File: config.mk
export PLATFORM = ihp-sg13g2
export DESIGN_NAME = alu_result_buffer
export DESIGN_NICKNAME = d
export VERILOG_FILES = /design/src/rtl/alu_pkg.sv /design/src/rtl/alu_latency_pipe.sv /design/src/rtl/alu_result_buffer.sv
export SDC_FILE = /design/constraint.sdc
export NUM_CORES = 1
export LEC_CHECK = 0
export ABC_AREA = 1
export BUFFER_PORTS_ARGS = -buffer_cell sg13g2_buf_4
export CORE_MARGIN = 20
export CORE_UTILIZATION = 43
export CTS_CLUSTER_SIZE = 4
export DETAILED_ROUTE_END_ITERATION = 8
export SETUP_SLACK_MARGIN = 0.3
export SLEW_MARGIN = 30
export SYNTH_ARGS = -nofsm -noshare
export SYNTH_HDL_FRONTEND = slang
export SYNTH_SLANG_ARGS = --single-unit
File: constraint.sdc
create_clock -name clk -period 2.4 [get_ports clk]
set_clock_uncertainty 0.05 [all_clocks]
set_input_delay 0.48 -clock clk [delete_from_list [all_inputs] [get_ports clk]]
set_output_delay 0.48 -clock clk [all_outputs]
set_load 0.03 [all_outputs]
File: src/rtl/alu_pkg.sv
// alu_pkg: defaults and result-entry layout shared by the ALU result
// buffer and the ALU_VECTORIAL benches.
//   WIDTH_DEF     default lane width in bits
//   N_ALU_DEF     default number of ALU lanes
//   alu_result_t  one captured ALU result (data, carry, gt, eq, lt)
//   entry_width() width of a flattened entry for any WIDTH/n_alu pair
package alu_pkg;

    localparam int unsigned WIDTH_DEF = 4;
    localparam int unsigned N_ALU_DEF = 4;

    typedef struct packed {
        logic [WIDTH_DEF*N_ALU_DEF-1:0] data;
        logic [N_ALU_DEF-1:0]           carry;
        logic [N_ALU_DEF-1:0]           gt;
        logic [N_ALU_DEF-1:0]           eq;
        logic [N_ALU_DEF-1:0]           lt;
    } alu_result_t;

    // Field order matches alu_result_t: data, then four per-lane flag vectors.
    function automatic int unsigned entry_width(input int unsigned width,
                                                input int unsigned lanes);
        return width * lanes + 4 * lanes;
    endfunction

endpackage

File: src/rtl/alu_latency_pipe.sv
// alu_latency_pipe: shift register that delays the ALU issue strobe so that
// its output lines up with the cycle in which the ALU results are valid.
//   clk    clock
//   arst   asynchronous active-high reset, clears all stages
//   flush  synchronous clear of all stages
//   din    issue strobe (enable)
//   dout   delayed strobe (cap_valid), STAGES cycles after din is sampled
module alu_latency_pipe #(
    parameter int unsigned STAGES = 1
) (
    input  logic clk,
    input  logic arst,
    input  logic flush,
    input  logic din,
    output logic dout
);

    logic [STAGES-1:0] pipe;

    always_ff @(posedge clk or posedge arst) begin
        if (arst) begin
            pipe <= '0;
        end else if (flush) begin
            pipe <= '0;
        end else begin
            pipe[0] <= din;
            for (int unsigned i = 1; i < STAGES; i++) begin
                pipe[i] <= pipe[i-1];
            end
        end
    end

    assign dout = pipe[STAGES-1];

endmodule

File: src/rtl/alu_result_buffer.sv
// alu_result_buffer: captures ALU_VECTORIAL results ALU_LATENCY cycles after
// each issue and queues them in a first-word-fall-through FIFO.
//   clk, arst                         clock, async active-high reset
//   enable                            ALU issue strobe
//   data_out, carry_out, a_greater,
//   a_equal, a_less                   ALU result vector and per-lane flags
//   flush                             sync clear of FIFO and latency pipe
//   clr_ovf                           sync clear of sticky overflow
//   res_valid, res_ready              head handshake
//   res_data, res_carry, res_gt,
//   res_eq, res_lt                    head entry fields
//   count, full, empty                occupancy
//   overflow                          sticky: a captured result was dropped
module alu_result_buffer
    import alu_pkg::*;
#(
    parameter int unsigned WIDTH       = WIDTH_DEF,
    parameter int unsigned n_alu       = N_ALU_DEF,
    parameter int unsigned DEPTH       = 8,
    parameter int unsigned ALU_LATENCY = 1
) (
    input  logic                       clk,
    input  logic                       arst,
    input  logic                       enable,
    input  logic [WIDTH*n_alu-1:0]     data_out,
    input  logic [n_alu-1:0]           carry_out,
    input  logic [n_alu-1:0]           a_greater,
    input  logic [n_alu-1:0]           a_equal,
    input  logic [n_alu-1:0]           a_less,
    input  logic                       flush,
    input  logic                       clr_ovf,
    output logic                       res_valid,
    input  logic                       res_ready,
    output logic [WIDTH*n_alu-1:0]     res_data,
    output logic [n_alu-1:0]           res_carry,
    output logic [n_alu-1:0]           res_gt,
    output logic [n_alu-1:0]           res_eq,
    output logic [n_alu-1:0]           res_lt,
    output logic [$clog2(DEPTH+1)-1:0] count,
    output logic                       full,
    output logic                       empty,
    output logic                       overflow
);

    localparam int unsigned PTR_W = $clog2(DEPTH);
    localparam int unsigned CNT_W = $clog2(DEPTH + 1);
    localparam int unsigned EW    = entry_width(WIDTH, n_alu);

    logic             cap_valid;
    logic             push;
    logic             pop;
    logic             drop;
    logic [PTR_W-1:0] wptr;
    logic [PTR_W-1:0] rptr;
    logic [EW-1:0]    wr_entry;
    logic [EW-1:0]    mem [DEPTH];

    alu_latency_pipe #(
        .STAGES (ALU_LATENCY)
    ) u_latency_pipe (
        .clk   (clk),
        .arst  (arst),
        .flush (flush),
        .din   (enable),
        .dout  (cap_valid)
    );

    assign wr_entry = {data_out, carry_out, a_greater, a_equal, a_less};

    assign empty     = (count == '0);
    assign full      = (count == CNT_W'(DEPTH));
    assign res_valid = !empty;

    // At full a push still succeeds if the head leaves in the same cycle; a
    // flush discards whatever is being captured and does not count as a drop.
    assign pop  = res_valid && res_ready;
    assign push = cap_valid && !flush && (!full || pop);
    assign drop = cap_valid && !flush && full && !pop;

    assign {res_data, res_carry, res_gt, res_eq, res_lt} = mem[rptr];

    // Storage is not reset; only pointers and count define what is valid.
    always_ff @(posedge clk) begin
        if (push) begin
            mem[wptr] <= wr_entry;
        end
    end

    always_ff @(posedge clk or posedge arst) begin
        if (arst) begin
            wptr  <= '0;
            rptr  <= '0;
            count <= '0;
        end else if (flush) begin
            wptr  <= '0;
            rptr  <= '0;
            count <= '0;
        end else begin
            if (push) begin
                wptr <= wptr + 1'b1;
            end
            if (pop) begin
                rptr <= rptr + 1'b1;
            end
            if (push && !pop) begin
                count <= count + 1'b1;
            end else if (pop && !push) begin
                count <= count - 1'b1;
            end
        end
    end

    // A new drop wins over clr_ovf in the same cycle.
    always_ff @(posedge clk or posedge arst) begin
        if (arst) begin
            overflow <= 1'b0;
        end else if (drop) begin
            overflow <= 1'b1;
        end else if (clr_ovf) begin
            overflow <= 1'b0;
        end
    end

endmodule

---- After elaboration in Yosys (flattened, before gate mapping) ----
Memories as Yosys holds them, arrays and structs flattened.
Cells that the tools add are included.
W data, S select, Z words.
storage, ports and cells
  flip-flop bits (word level) ............. 12
  RAM bits ................................ 256
  bits of input ports ..................... 38
  output and inout port bits .............. 40
  logic and storage cells ................. 41
  memories ................................ 1
cells by class
  $add $sub $neg .......................... 4
  eq/ne operators ......................... 1
  multiplexer cells ....................... 12
  reductions and logical operators ........ 18
memory list
  memory  words  bits a word  rd ports  clocked after Yosys merged registers in  write ports  RTL line                 text
  mem     8      32           1         0                                        1            alu_result_buffer.sv:56  logic [EW-1:0] mem [DEPTH];
operators by type and width
  operator               number
  $mux W3                4
  $mux W4                3
  $logic_and A1 B1 Y1    7
  $add A3 B1 Y3 const B  2
  $reduce_bool A2 Y1     3
  $logic_not A1 Y1       5
  $mux W1                5
  $add A4 B1 Y4 const B  1
  $eq A4 B4 Y1 const B   1
  $logic_not A4 Y1       1
  $sub A4 B1 Y4 const B  1
  $reduce_bool A3 Y1     1
  $logic_or A1 B1 Y1     1

---- Logic depth before layout (Yosys ltp) ----
Gate-level depths: netlist of the first run.
  depth in word-level cells ............... 10
  gate-level depth with buffers ........... 13
  mapped depth without buffers ............ 12

---- Hierarchy ----
A second synthesis of the first run with hierarchy kept.
unflattened totals
  cell total of the unflattened synthesis .. 1335
  area total of the unflattened synthesis .. 22314.0 µm²
modules (own cells, without submodules)
  module             instances  cells an instance  area each (µm²)  seq. area each (µm²)
  alu_result_buffer  1          1331               22241.4          13080.0
  alu_latency_pipe   1          4                  72.6             49.0

---- Worst setup path before layout of the first run ----
Ideal clock, no wire load.
  kind .................................... reg-to-output
  start ................................... register rptr[1]
  end ..................................... output port res_carry[0]
  arrival time ............................ 1.000 ns
  required time ........................... 1.870 ns
  path slack .............................. 0.870 ns
  stages on the path, launching flop included .. 8
  path buffers ............................ 4
  path through ............................ dfrbpq_1 buf_2 inv_1 buf_2 buf_2 buf_2 a221oi_1 nor2_1
between the ends
  word-level cells in the longest chain between the ends .. 1
RTL lines
  item                      RTL line                  text
  start: declaration        alu_result_buffer.sv:54   logic [PTR_W-1:0] rptr;
  start signal: assignment  alu_result_buffer.sv:103  rptr <= rptr + 1'b1;
  $mem_v2 Z8 W32            --
  end: declaration          alu_result_buffer.sv:35   output logic [n_alu-1:0] res_carry,
Every way passes these cells.

---- Worst setup path in the final report of the first run ----
  start ................................... register rptr[1]
  end ..................................... output port res_data[7]
between the ends
  word-level cells in the longest chain between the ends .. 1
RTL lines
  item              RTL line                 text
  $mem_v2 Z8 W32    --
  end: declaration  alu_result_buffer.sv:34  output logic [WIDTH*n_alu-1:0] res_data,
Every way passes these cells.

==> impl_metrics.prom, run 1 <==
# TYPE chip_impl_metric gauge
chip_impl_info{name="run_status",value="finished, violations left"} 1
chip_impl_info{name="failed_checks",value="fanout limit"} 1
chip_impl_metric{name="placeableCoreArea",unit="um^2"} 52300
chip_impl_metric{name="power_per_cell_area",unit="nW/um^2"} 561
chip_impl_metric{name="num_vias",unit=""} 9130
chip_impl_metric{name="detail_route.vias_per_cell",unit=""} 5.67
chip_impl_metric{name="postRouteWirelength",unit="mm"} 44.1
chip_impl_metric{name="p_int",unit="W"} 0.0136
chip_impl_metric{name="required",unit="ps"} 1870
chip_impl_metric{name="metal2Wirelength",unit="mm"} 23.7
chip_impl_metric{name="metal4RoutedLength",unit="mm"} 1.03
chip_impl_metric{name="switching_share",unit="%"} 20.3
chip_impl_metric{name="diodes",unit=""} 0
chip_impl_metric{name="die_area",unit="um^2"} 73300
chip_impl_metric{name="number_of_hold_buffers_added_after_cts",unit=""} 0
chip_impl_info{name="unrepaired_setup_endpoints_after_global_routing",value="yes"} 1
chip_impl_metric{name="grt_first_pass_wirelength",unit="mm"} 67.2
chip_impl_info{name="ys_dominant_reg_cell",value="sg13g2_dfrbpq_1"} 1
chip_impl_metric{name="synth.yosys.seq_area_share",unit="%"} 57.4
chip_impl_metric{name="final.period_utilization",unit="%"} 83.3
chip_impl_metric{name="cts_max_path_buffers",unit=""} 3
chip_impl_metric{name="worst_pin_slew",unit="ps"} 387
chip_impl_metric{name="htree_levels",unit=""} 4
chip_impl_metric{name="max_freq",unit="MHz"} 500
chip_impl_metric{name="detailroute.wirelength.metal3",unit="mm"} 19.3
chip_impl_metric{name="finalSetupViolations",unit=""} 0
chip_impl_metric{name="syn2layout_area_growth",unit="%"} 32.9
chip_impl_metric{name="well_tap_count",unit=""} 0
chip_impl_metric{name="drt_first_pass_iters",unit=""} 4
chip_impl_info{name="worstHoldPathType",value="primary input to register"} 1
chip_impl_metric{name="timing.final.hold_violations",unit=""} 0
chip_impl_metric{name="power.share.clock",unit="%"} 45.4
chip_impl_metric{name="max-cap-violations",unit=""} 0
chip_impl_metric{name="grt_antenna_before_repair",unit=""} 0
chip_impl_metric{name="comb_power_share",unit="%"} 14.1
chip_impl_metric{name="power.share.sequential",unit="%"} 40.5
chip_impl_metric{name="boundaryPins",unit=""} 78
chip_impl_metric{name="die_height",unit="um"} 271
chip_impl_metric{name="antenna_left",unit=""} 0
chip_impl_metric{name="start_util",unit="%"} 43.8
chip_impl_metric{name="wire_per_inst",unit="um"} 27.4
chip_impl_info{name="worst_setup_path_end_kind",value="output pin"} 1
chip_impl_metric{name="first_iter_violations",unit=""} 421
chip_impl_metric{name="final_max_slew_viol_count",unit=""} 0
chip_impl_metric{name="cts.clk_slew.worst_paths",unit="ps"} 20
chip_impl_metric{name="fp.dieW",unit="um"} 271
chip_impl_metric{name="post_route_cells_drive_above_1_share",unit="%"} 17.4
chip_impl_metric{name="layout.area.seq",unit="um^2"} 13100
chip_impl_info{name="mostFrequentLayoutCells",value="sg13g2_dfrbpq_1 (265), sg13g2_tiehi (256), sg13g2_mux2_1 (175)"} 1
chip_impl_metric{name="multiInputGateArea",unit="um^2"} 7830
chip_impl_metric{name="num_rows",unit=""} 60
chip_impl_metric{name="final_total_negative_setup_slack",unit="ps"} 0
chip_impl_metric{name="ys_seq_elements",unit=""} 268
chip_impl_info{name="worstSetupStartpointType",value="register"} 1
chip_impl_metric{name="track_usage",unit="%"} 7.86
chip_impl_metric{name="syn_area_per_cell",unit="um^2"} 19.8
chip_impl_metric{name="n_fill_cell",unit=""} 2592
chip_impl_metric{name="crit_fanout",unit=""} 8
chip_impl_metric{name="total_drc_errors_in_the_routed_layout",unit=""} 0
chip_impl_metric{name="timing.critical_path.arrival",unit="ps"} 1470
chip_impl_metric{name="clock_sinks",unit=""} 268
chip_impl_metric{name="clock_latency_of_the_later_clocked_register_in_the_worst_skew_pair",unit="ps"} 390
chip_impl_info{name="mostFrequentLayoutCell",value="sg13g2_dfrbpq_1"} 1
chip_impl_metric{name="dp.cells",unit=""} 1499
chip_impl_metric{name="area_of_the_mapped_netlist",unit="um^2"} 22900
chip_impl_metric{name="max_fanout_violation_count",unit=""} 1
chip_impl_metric{name="whs",unit="ps"} 185
chip_impl_metric{name="detailedPlacementHpwl",unit="mm"} 31.7
chip_impl_metric{name="grt_start_max_net_pins",unit=""} 17
chip_impl_metric{name="p_switching",unit="W"} 0.00346
chip_impl_metric{name="first_global_vias",unit=""} 9646
chip_impl_info{name="hold_start",value="clr_ovf"} 1
chip_impl_info{name="reg2reg_from",value="count[0]$_DFFE_PP0P_"} 1
chip_impl_metric{name="cell_leakage_power",unit="nW"} 1630
chip_impl_metric{name="period_minus_slack",unit="ps"} 2000
chip_impl_info{name="critical_path_source",value="rptr[1]$_DFFE_PP0P_"} 1
chip_impl_info{name="cts_tree",value="done"} 1
chip_impl_metric{name="portBuffers",unit=""} 77
chip_impl_metric{name="final-instance-count-excl-fill",unit=""} 1610
chip_impl_metric{name="yosys.cell_types.count",unit=""} 31
chip_impl_metric{name="synthCells",unit=""} 1157
chip_impl_metric{name="num-nets-final",unit=""} 1637
chip_impl_metric{name="finalWeightedCongestion",unit=""} 0.481
chip_impl_metric{name="cts_inserted_buffers",unit=""} 84
chip_impl_metric{name="ys.warnings.count",unit=""} 1
chip_impl_metric{name="reg2reg_setup_slack",unit="ps"} 590
chip_impl_metric{name="max-vdd-ir-drop",unit="V"} 0.00691
chip_impl_metric{name="slew_headroom",unit="%"} 84.6
chip_impl_info{name="path_type_of_the_worst_setup_path",value="register to output pin"} 1
chip_impl_metric{name="grt-ovfl-total",unit=""} 0
chip_impl_info{name="clock-root-buffer",value="sg13g2_buf_8"} 1
final cells by class:
| class | count | share of cell area [%] |
|---|---|---|
| flip-flops and latches | 268 | 43.2 |
| multi-input cells | 668 | 25.8 |
| clock buffers | 97 | 14.4 |
| repair buffers | 216 | 8.58 |
| tie cells | 256 | 6.11 |
| inverters | 105 | 1.99 |
worst max-delay path, cell delays in order (launching register included):
cell	delay [ps]
sg13g2_dfrbpq_2	230
sg13g2_inv_4	80
sg13g2_nor2_2	120
sg13g2_buf_8	120
sg13g2_buf_1	70
sg13g2_a221oi_1	90
sg13g2_a22oi_1	180
sg13g2_buf_4	170
cells by family (layout without fill, tap and decap cells):
family / count (synthesis) / after routing / synth area share, %
DFF: 268 / 268 / 57.4
other: 1 / 256 / 0.0317
muxes: 175 / 175 / 13.9
AOI/OAI and AO/OA: 308 / 308 / 13.6
xor gates and xnor gates: 1 / 1 / 0.0634
buffers and inverters: 220 / 418 / 8.53
and+or+nand+nor: 184 / 184 / 6.55
per-stage QoR:
stage               utilization, %  instance area, um^2  worst slack, ps  total power, W
global placement              48.7                25500              331         0.00911
CTS                           57.5                30100              279          0.0170
finish                        58.2                30400              401          0.0171
floorplan                        -                24700              870         0.00828
detailed placement            48.7                25500              247         0.00914
global route                  58.2                30400              275          0.0176
metal layers:
| metal | track usage, % | vias to the layer above | share of wire [%] |
|---|---|---|---|
| Metal1 | - | 4848 | - |
| Metal2 | 19.5 | 4110 | 54 |
| Metal3 | 12.6 | 169 | 44 |
| Metal4 | 0.0414 | 3 | 2.3 |
| Metal5 | 0 | - | 0.061 |
repair_timing:
item | 4_1_cts | 5_1_grt
endpoints found under the setup margin | 32 | 32
resized for setup | 66 | 43
setup buffers | 1 | 13
pin swaps | 8 | 14
synthesized netlist by cell type (7+ instances only):
master / count / area (um^2)
sg13g2_dfrbpq_1: 268 / 13100
sg13g2_mux2_1: 175 / 3180
sg13g2_o21ai_1: 161 / 1460
sg13g2_nand2_1: 121 / 878
sg13g2_inv_1: 100 / 544
sg13g2_a21oi_1: 69 / 626
sg13g2_buf_1: 68 / 494
sg13g2_a221oi_1: 47 / 682
sg13g2_a22oi_1: 28 / 304
sg13g2_buf_2: 18 / 163
sg13g2_buf_8: 18 / 425
sg13g2_nor2_1: 17 / 123
sg13g2_nor2_2: 10 / 109
sg13g2_nor3_1: 8 / 72.6
sg13g2_buf_4: 7 / 102
sg13g2_nand3_1: 7 / 63.5
worst paths after layout:
| kind | end | cells after the start |
|---|---|---|
| max in group asynchronous | rptr[1]$_DFFE_PP0P_ | 3 |
| min | overflow$_DFFE_PP0P_ | 2 |
| min in group asynchronous | count[3]$_DFFE_PP0P_ | 2 |
| max reg2reg | mem[4][0]$_DFFE_PP_ | 8 |
| max | res_data[7] | 7 |
| min reg2reg | wptr[0]$_DFFE_PP0P_ | 2 |
state kept, by name, summed over array words and instances, names as in the netlist:
| signal | count |
|---|---|
| mem | 256 |
| count | 4 |
| rptr | 3 |
| wptr | 3 |
| overflow | 1 |
| u_latency_pipe.dout | 1 |
power by group through the flow:
stage / sequential (W) / combinational [W] / clock, W
2_1_floorplan: 0.00690 / 0.00139 / 0
3_5_place_dp: 0.00694 / 0.00220 / 0
4_1_cts: 0.00691 / 0.00230 / 0.00780
6_report: 0.00691 / 0.00240 / 0.00775
5_1_grt: 0.00695 / 0.00263 / 0.00800
3_3_place_gp: 0.00693 / 0.00217 / 0
(Power assumes the default switching activity.)
==> inputs of run 2 (changes only) <==
- ABC_AREA: 1 -> 0
- clock period: 2.4 -> 1.85 ns (I/O delays scaled with it)
==> run 2 against run 1 <==
Against the previous run:
- the flow still finishes with violations (fanout limit)
- clock power up 30%
- wire length shrank 13%
- critical path depth down 2
- sequential power rose by 28%
- final area increased by 1.6%
- register-to-register slack worse by 190 ps
- synthesized area increased by 0.71%
==> impl_metrics.prom, run 2 <==
# TYPE chip_impl_metric gauge
chip_impl_metric{name="switching_share",unit="%"} 17.8
chip_impl_metric{name="antenna_left",unit=""} 0
chip_impl_info{name="cpMostUsedCell",value="sg13g2_buf_8"} 1
chip_impl_info{name="cts_tree",value="done"} 1
chip_impl_metric{name="critical_path.n_buffers_inverters",unit=""} 3
chip_impl_info{name="synth_top_cells_by_area",value="sg13g2_dfrbpq_1 (57%), sg13g2_mux2_1 (23%), sg13g2_mux4_1 (11%)"} 1
chip_impl_metric{name="cts_inserted_buffers",unit=""} 84
chip_impl_info{name="worstHoldPathType",value="primary input to register"} 1
chip_impl_metric{name="num_rows",unit=""} 60
chip_impl_metric{name="final-instance-count-excl-fill",unit=""} 1249
chip_impl_metric{name="finalWeightedCongestion",unit=""} 0.479
chip_impl_metric{name="grt-ovfl-total",unit=""} 0
chip_impl_metric{name="max_freq",unit="MHz"} 565
chip_impl_metric{name="first_iter_violations",unit=""} 255
chip_impl_info{name="critical-path-top-delay-family",value="multiplexers"} 1
chip_impl_metric{name="die_height",unit="um"} 272
chip_impl_metric{name="max_fanout_violation_count",unit=""} 1
chip_impl_metric{name="clock_latency_of_the_later_clocked_register_in_the_worst_skew_pair",unit="ps"} 390
chip_impl_metric{name="num_vias",unit=""} 6957
chip_impl_info{name="synth.largest_area_cell",value="sg13g2_dfrbpq_1"} 1
chip_impl_metric{name="synthCells",unit=""} 795
chip_impl_info{name="failed_checks",value="fanout limit"} 1
chip_impl_metric{name="finalSetupViolations",unit=""} 0
chip_impl_metric{name="grt_first_pass_wirelength",unit="mm"} 59.1
chip_impl_metric{name="final.period_utilization",unit="%"} 95.7
chip_impl_metric{name="timing.final.hold_violations",unit=""} 0
chip_impl_metric{name="cp_num_cells",unit=""} 5
chip_impl_metric{name="design_area",unit="um^2"} 30900
chip_impl_metric{name="detail_route.vias_per_cell",unit=""} 5.57
chip_impl_metric{name="max-vdd-ir-drop",unit="V"} 0.0181
chip_impl_metric{name="worst_pin_slew",unit="ps"} 244
chip_impl_info{name="ys_top_cells_by_count",value="sg13g2_mux2_1 (290), sg13g2_dfrbpq_1 (268), sg13g2_mux4_1 (64)"} 1
chip_impl_metric{name="cts.clk_slew.worst_paths",unit="ps"} 20
chip_impl_metric{name="reg2reg_setup_slack",unit="ps"} 400
chip_impl_metric{name="timing.reg2reg.worst_path_depth",unit=""} 8
chip_impl_metric{name="area_of_the_mapped_netlist",unit="um^2"} 23100
chip_impl_metric{name="placeableCoreArea",unit="um^2"} 52500
chip_impl_metric{name="power.share.sequential",unit="%"} 39.8
chip_impl_info{name="mostFrequentLayoutCell",value="sg13g2_mux2_1"} 1
chip_impl_metric{name="cts_max_path_buffers",unit=""} 3
chip_impl_metric{name="drt_first_pass_iters",unit=""} 4
chip_impl_metric{name="wire_per_inst",unit="um"} 30.9
chip_impl_metric{name="fp.dieW",unit="um"} 272
chip_impl_metric{name="portBuffers",unit=""} 77
chip_impl_metric{name="die_area",unit="um^2"} 73700
chip_impl_info{name="ys_dominant_reg_cell",value="sg13g2_dfrbpq_1"} 1
chip_impl_metric{name="cell_leakage_power",unit="nW"} 1660
chip_impl_info{name="worst_path_max_delay_cell",value="sg13g2_dfrbpq_2"} 1
chip_impl_metric{name="ys_seq_elements",unit=""} 268
chip_impl_metric{name="final_total_negative_setup_slack",unit="ps"} 0
chip_impl_info{name="clock-root-buffer",value="sg13g2_buf_8"} 1
chip_impl_metric{name="dp_slack",unit="ps"} -279
chip_impl_metric{name="p_int",unit="W"} 0.0183
chip_impl_info{name="largest_registers",value="mem (256), count (4)"} 1
chip_impl_metric{name="slowest_delay",unit="ps"} 250
chip_impl_info{name="mostFrequentLayoutCells",value="sg13g2_mux2_1 (281), sg13g2_dfrbpq_1 (265), sg13g2_tiehi (256)"} 1
chip_impl_info{name="cp_cell_sequence",value="buf_8 > buf_16 > mux4_1 > mux2_2 > buf_8"} 1
chip_impl_metric{name="clock_sinks",unit=""} 268
chip_impl_metric{name="ys.warnings.count",unit=""} 1
chip_impl_metric{name="power_per_cell_area",unit="nW/um^2"} 720
chip_impl_info{name="worstSetupStartpointType",value="register"} 1
chip_impl_info{name="unrepaired_setup_endpoints_after_global_routing",value="yes"} 1
chip_impl_metric{name="timing.critical_path.arrival",unit="ps"} 1350
chip_impl_info{name="yosysMostFrequentCell",value="sg13g2_mux2_1"} 1
chip_impl_metric{name="dp.cells",unit=""} 1127
chip_impl_metric{name="postRouteWirelength",unit="mm"} 38.6
chip_impl_metric{name="dpl-instance-area",unit="um^2"} 25700
chip_impl_metric{name="post-synth-top-area-fraction",unit="%"} 57.0
chip_impl_metric{name="grt_start_max_net_pins",unit=""} 17
chip_impl_metric{name="diodes",unit=""} 0
chip_impl_info{name="run_status",value="finished, violations left"} 1
chip_impl_metric{name="power.share.clock",unit="%"} 45.3
chip_impl_metric{name="p_switching",unit="W"} 0.00395
chip_impl_metric{name="synth.yosys.seq_area_share",unit="%"} 57.0
chip_impl_metric{name="fin_total_pwr",unit="W"} 0.0222
chip_impl_metric{name="required",unit="ps"} 1430
chip_impl_info{name="top_register",value="mem"} 1
chip_impl_metric{name="yosys.cell_types.count",unit=""} 34
chip_impl_metric{name="slew_headroom",unit="%"} 90.3
chip_impl_metric{name="final_max_slew_viol_count",unit=""} 0
chip_impl_metric{name="well_tap_count",unit=""} 0
chip_impl_metric{name="number_of_flip_flops_under_the_largest_register_name",unit=""} 256
chip_impl_metric{name="crit_fanout",unit=""} 5
chip_impl_metric{name="post_route_cells_drive_above_1_share",unit="%"} 22.1
chip_impl_metric{name="track_usage",unit="%"} 7.00
chip_impl_metric{name="num-nets-final",unit=""} 1276
chip_impl_metric{name="max-cap-violations",unit=""} 0
chip_impl_metric{name="first_global_vias",unit=""} 8075
chip_impl_metric{name="grt_antenna_before_repair",unit=""} 0
chip_impl_metric{name="syn2layout_area_growth",unit="%"} 34.1
chip_impl_metric{name="total_drc_errors_in_the_routed_layout",unit=""} 0
chip_impl_metric{name="htree_levels",unit=""} 4
chip_impl_info{name="path_type_of_the_worst_setup_path",value="register to output pin"} 1
chip_impl_metric{name="boundaryPins",unit=""} 78
chip_impl_info{name="worst_setup_path_end_kind",value="output pin"} 1
chip_impl_metric{name="start_util",unit="%"} 43.9
chip_impl_metric{name="syn_area_per_cell",unit="um^2"} 29.0
chip_impl_metric{name="comb_power_share",unit="%"} 14.9
chip_impl_metric{name="hold_path_depth",unit=""} 2
chip_impl_metric{name="detailedPlacementHpwl",unit="mm"} 27.1
chip_impl_metric{name="period_minus_slack",unit="ps"} 1770
chip_impl_metric{name="final.setup.worst_slack",unit="ps"} 79.1
## run 2: metrics by stage
| step | utilization (%) | hold slack (ps) |
|---|---|---|
| floorplan | - | 249 |
| global placement | 49.0 | 242 |
| detailed placement | 49.0 | 249 |
| CTS | 58.1 | 49.7 |
| global route | 58.9 | 39.9 |
| finish | 58.9 | 75.8 |
## run 2: final timing paths
| check | end | start |
|---|---|---|
| max in group asynchronous | wptr[2]$_DFFE_PP0P_ | arst |
| worst min register to register | overflow$_DFFE_PP0P_ | overflow$_DFFE_PP0P_ |
| worst min-delay path | overflow$_DFFE_PP0P_ | clr_ovf |
| min in group asynchronous | count[1]$_DFFE_PP0P_ | arst |
| worst max-delay path | res_data[11] | rptr[0]$_DFFE_PP0P_ |
| worst max register to register | mem[3][23]$_DFFE_PP_ | count[2]$_DFFE_PP0P_ |
## run 2: final cells by class
class,instances,area (um^2)
multi-input cells,426,8470
clock buffers,97,4380
fillers,2419,21600
flip-flops and latches,268,13100
inverters,8,45.4
repair buffers,194,3020
tie cells,256,1860
## run 2: power by group through the flow
stage	sequential, W	clock, W	combinational, W
finish	0.00885	0.0101	0.00331
global placement	0.00890	0	0.00289
global route	0.00890	0.0104	0.00351
detailed placement	0.00891	0	0.00291
floorplan	0.00883	0	0.00215
CTS	0.00885	0.0101	0.00312
## run 2: per-layer routing
layer	up-vias	wire, um	global-route usage (%)
Metal4	0	258	0
Metal2	3101	21300	16.8
Metal3	19	17100	11.7
Metal5	-	0	0
Metal1	3837	-	-
## run 2: repair_timing
| item | CTS | global route |
|---|---|---|
| resized for setup | 39 | 32 |
| setup buffers | 13 | 12 |
| endpoints found under the setup margin | 154 | 101 |
| pin swaps | 2 | 3 |
| hold endpoints to repair | 0 | 0 |
| hold buffers | 0 | 0 |
## run 2: kinds of logic (layout without fill, tap and decap cells)
group | after synthesis | count (layout) | synth area share [%]
muxes | 355 | 355 | 33.5
DFF | 268 | 268 | 57.0
buffers and inverters | 100 | 299 | 6.37
and+or+nand+nor | 47 | 47 | 1.94
AOI/OAI and AO/OA | 18 | 18 | 0.834
xor gates and xnor gates | 6 | 6 | 0.378
other | 1 | 256 | 0.0315
## run 2: worst reg2reg max path: cells and delay by family, from the launching register on
| family | cells | stage delay [ps] |
|---|---|---|
| AND/OR/NAND/NOR | 2 | 210 |
| AO/OA/AOI/OAI | 1 | 80 |
| multiplexers | 1 | 190 |
| flip-flops | 1 | 190 |
| buffers and inverters | 4 | 610 |
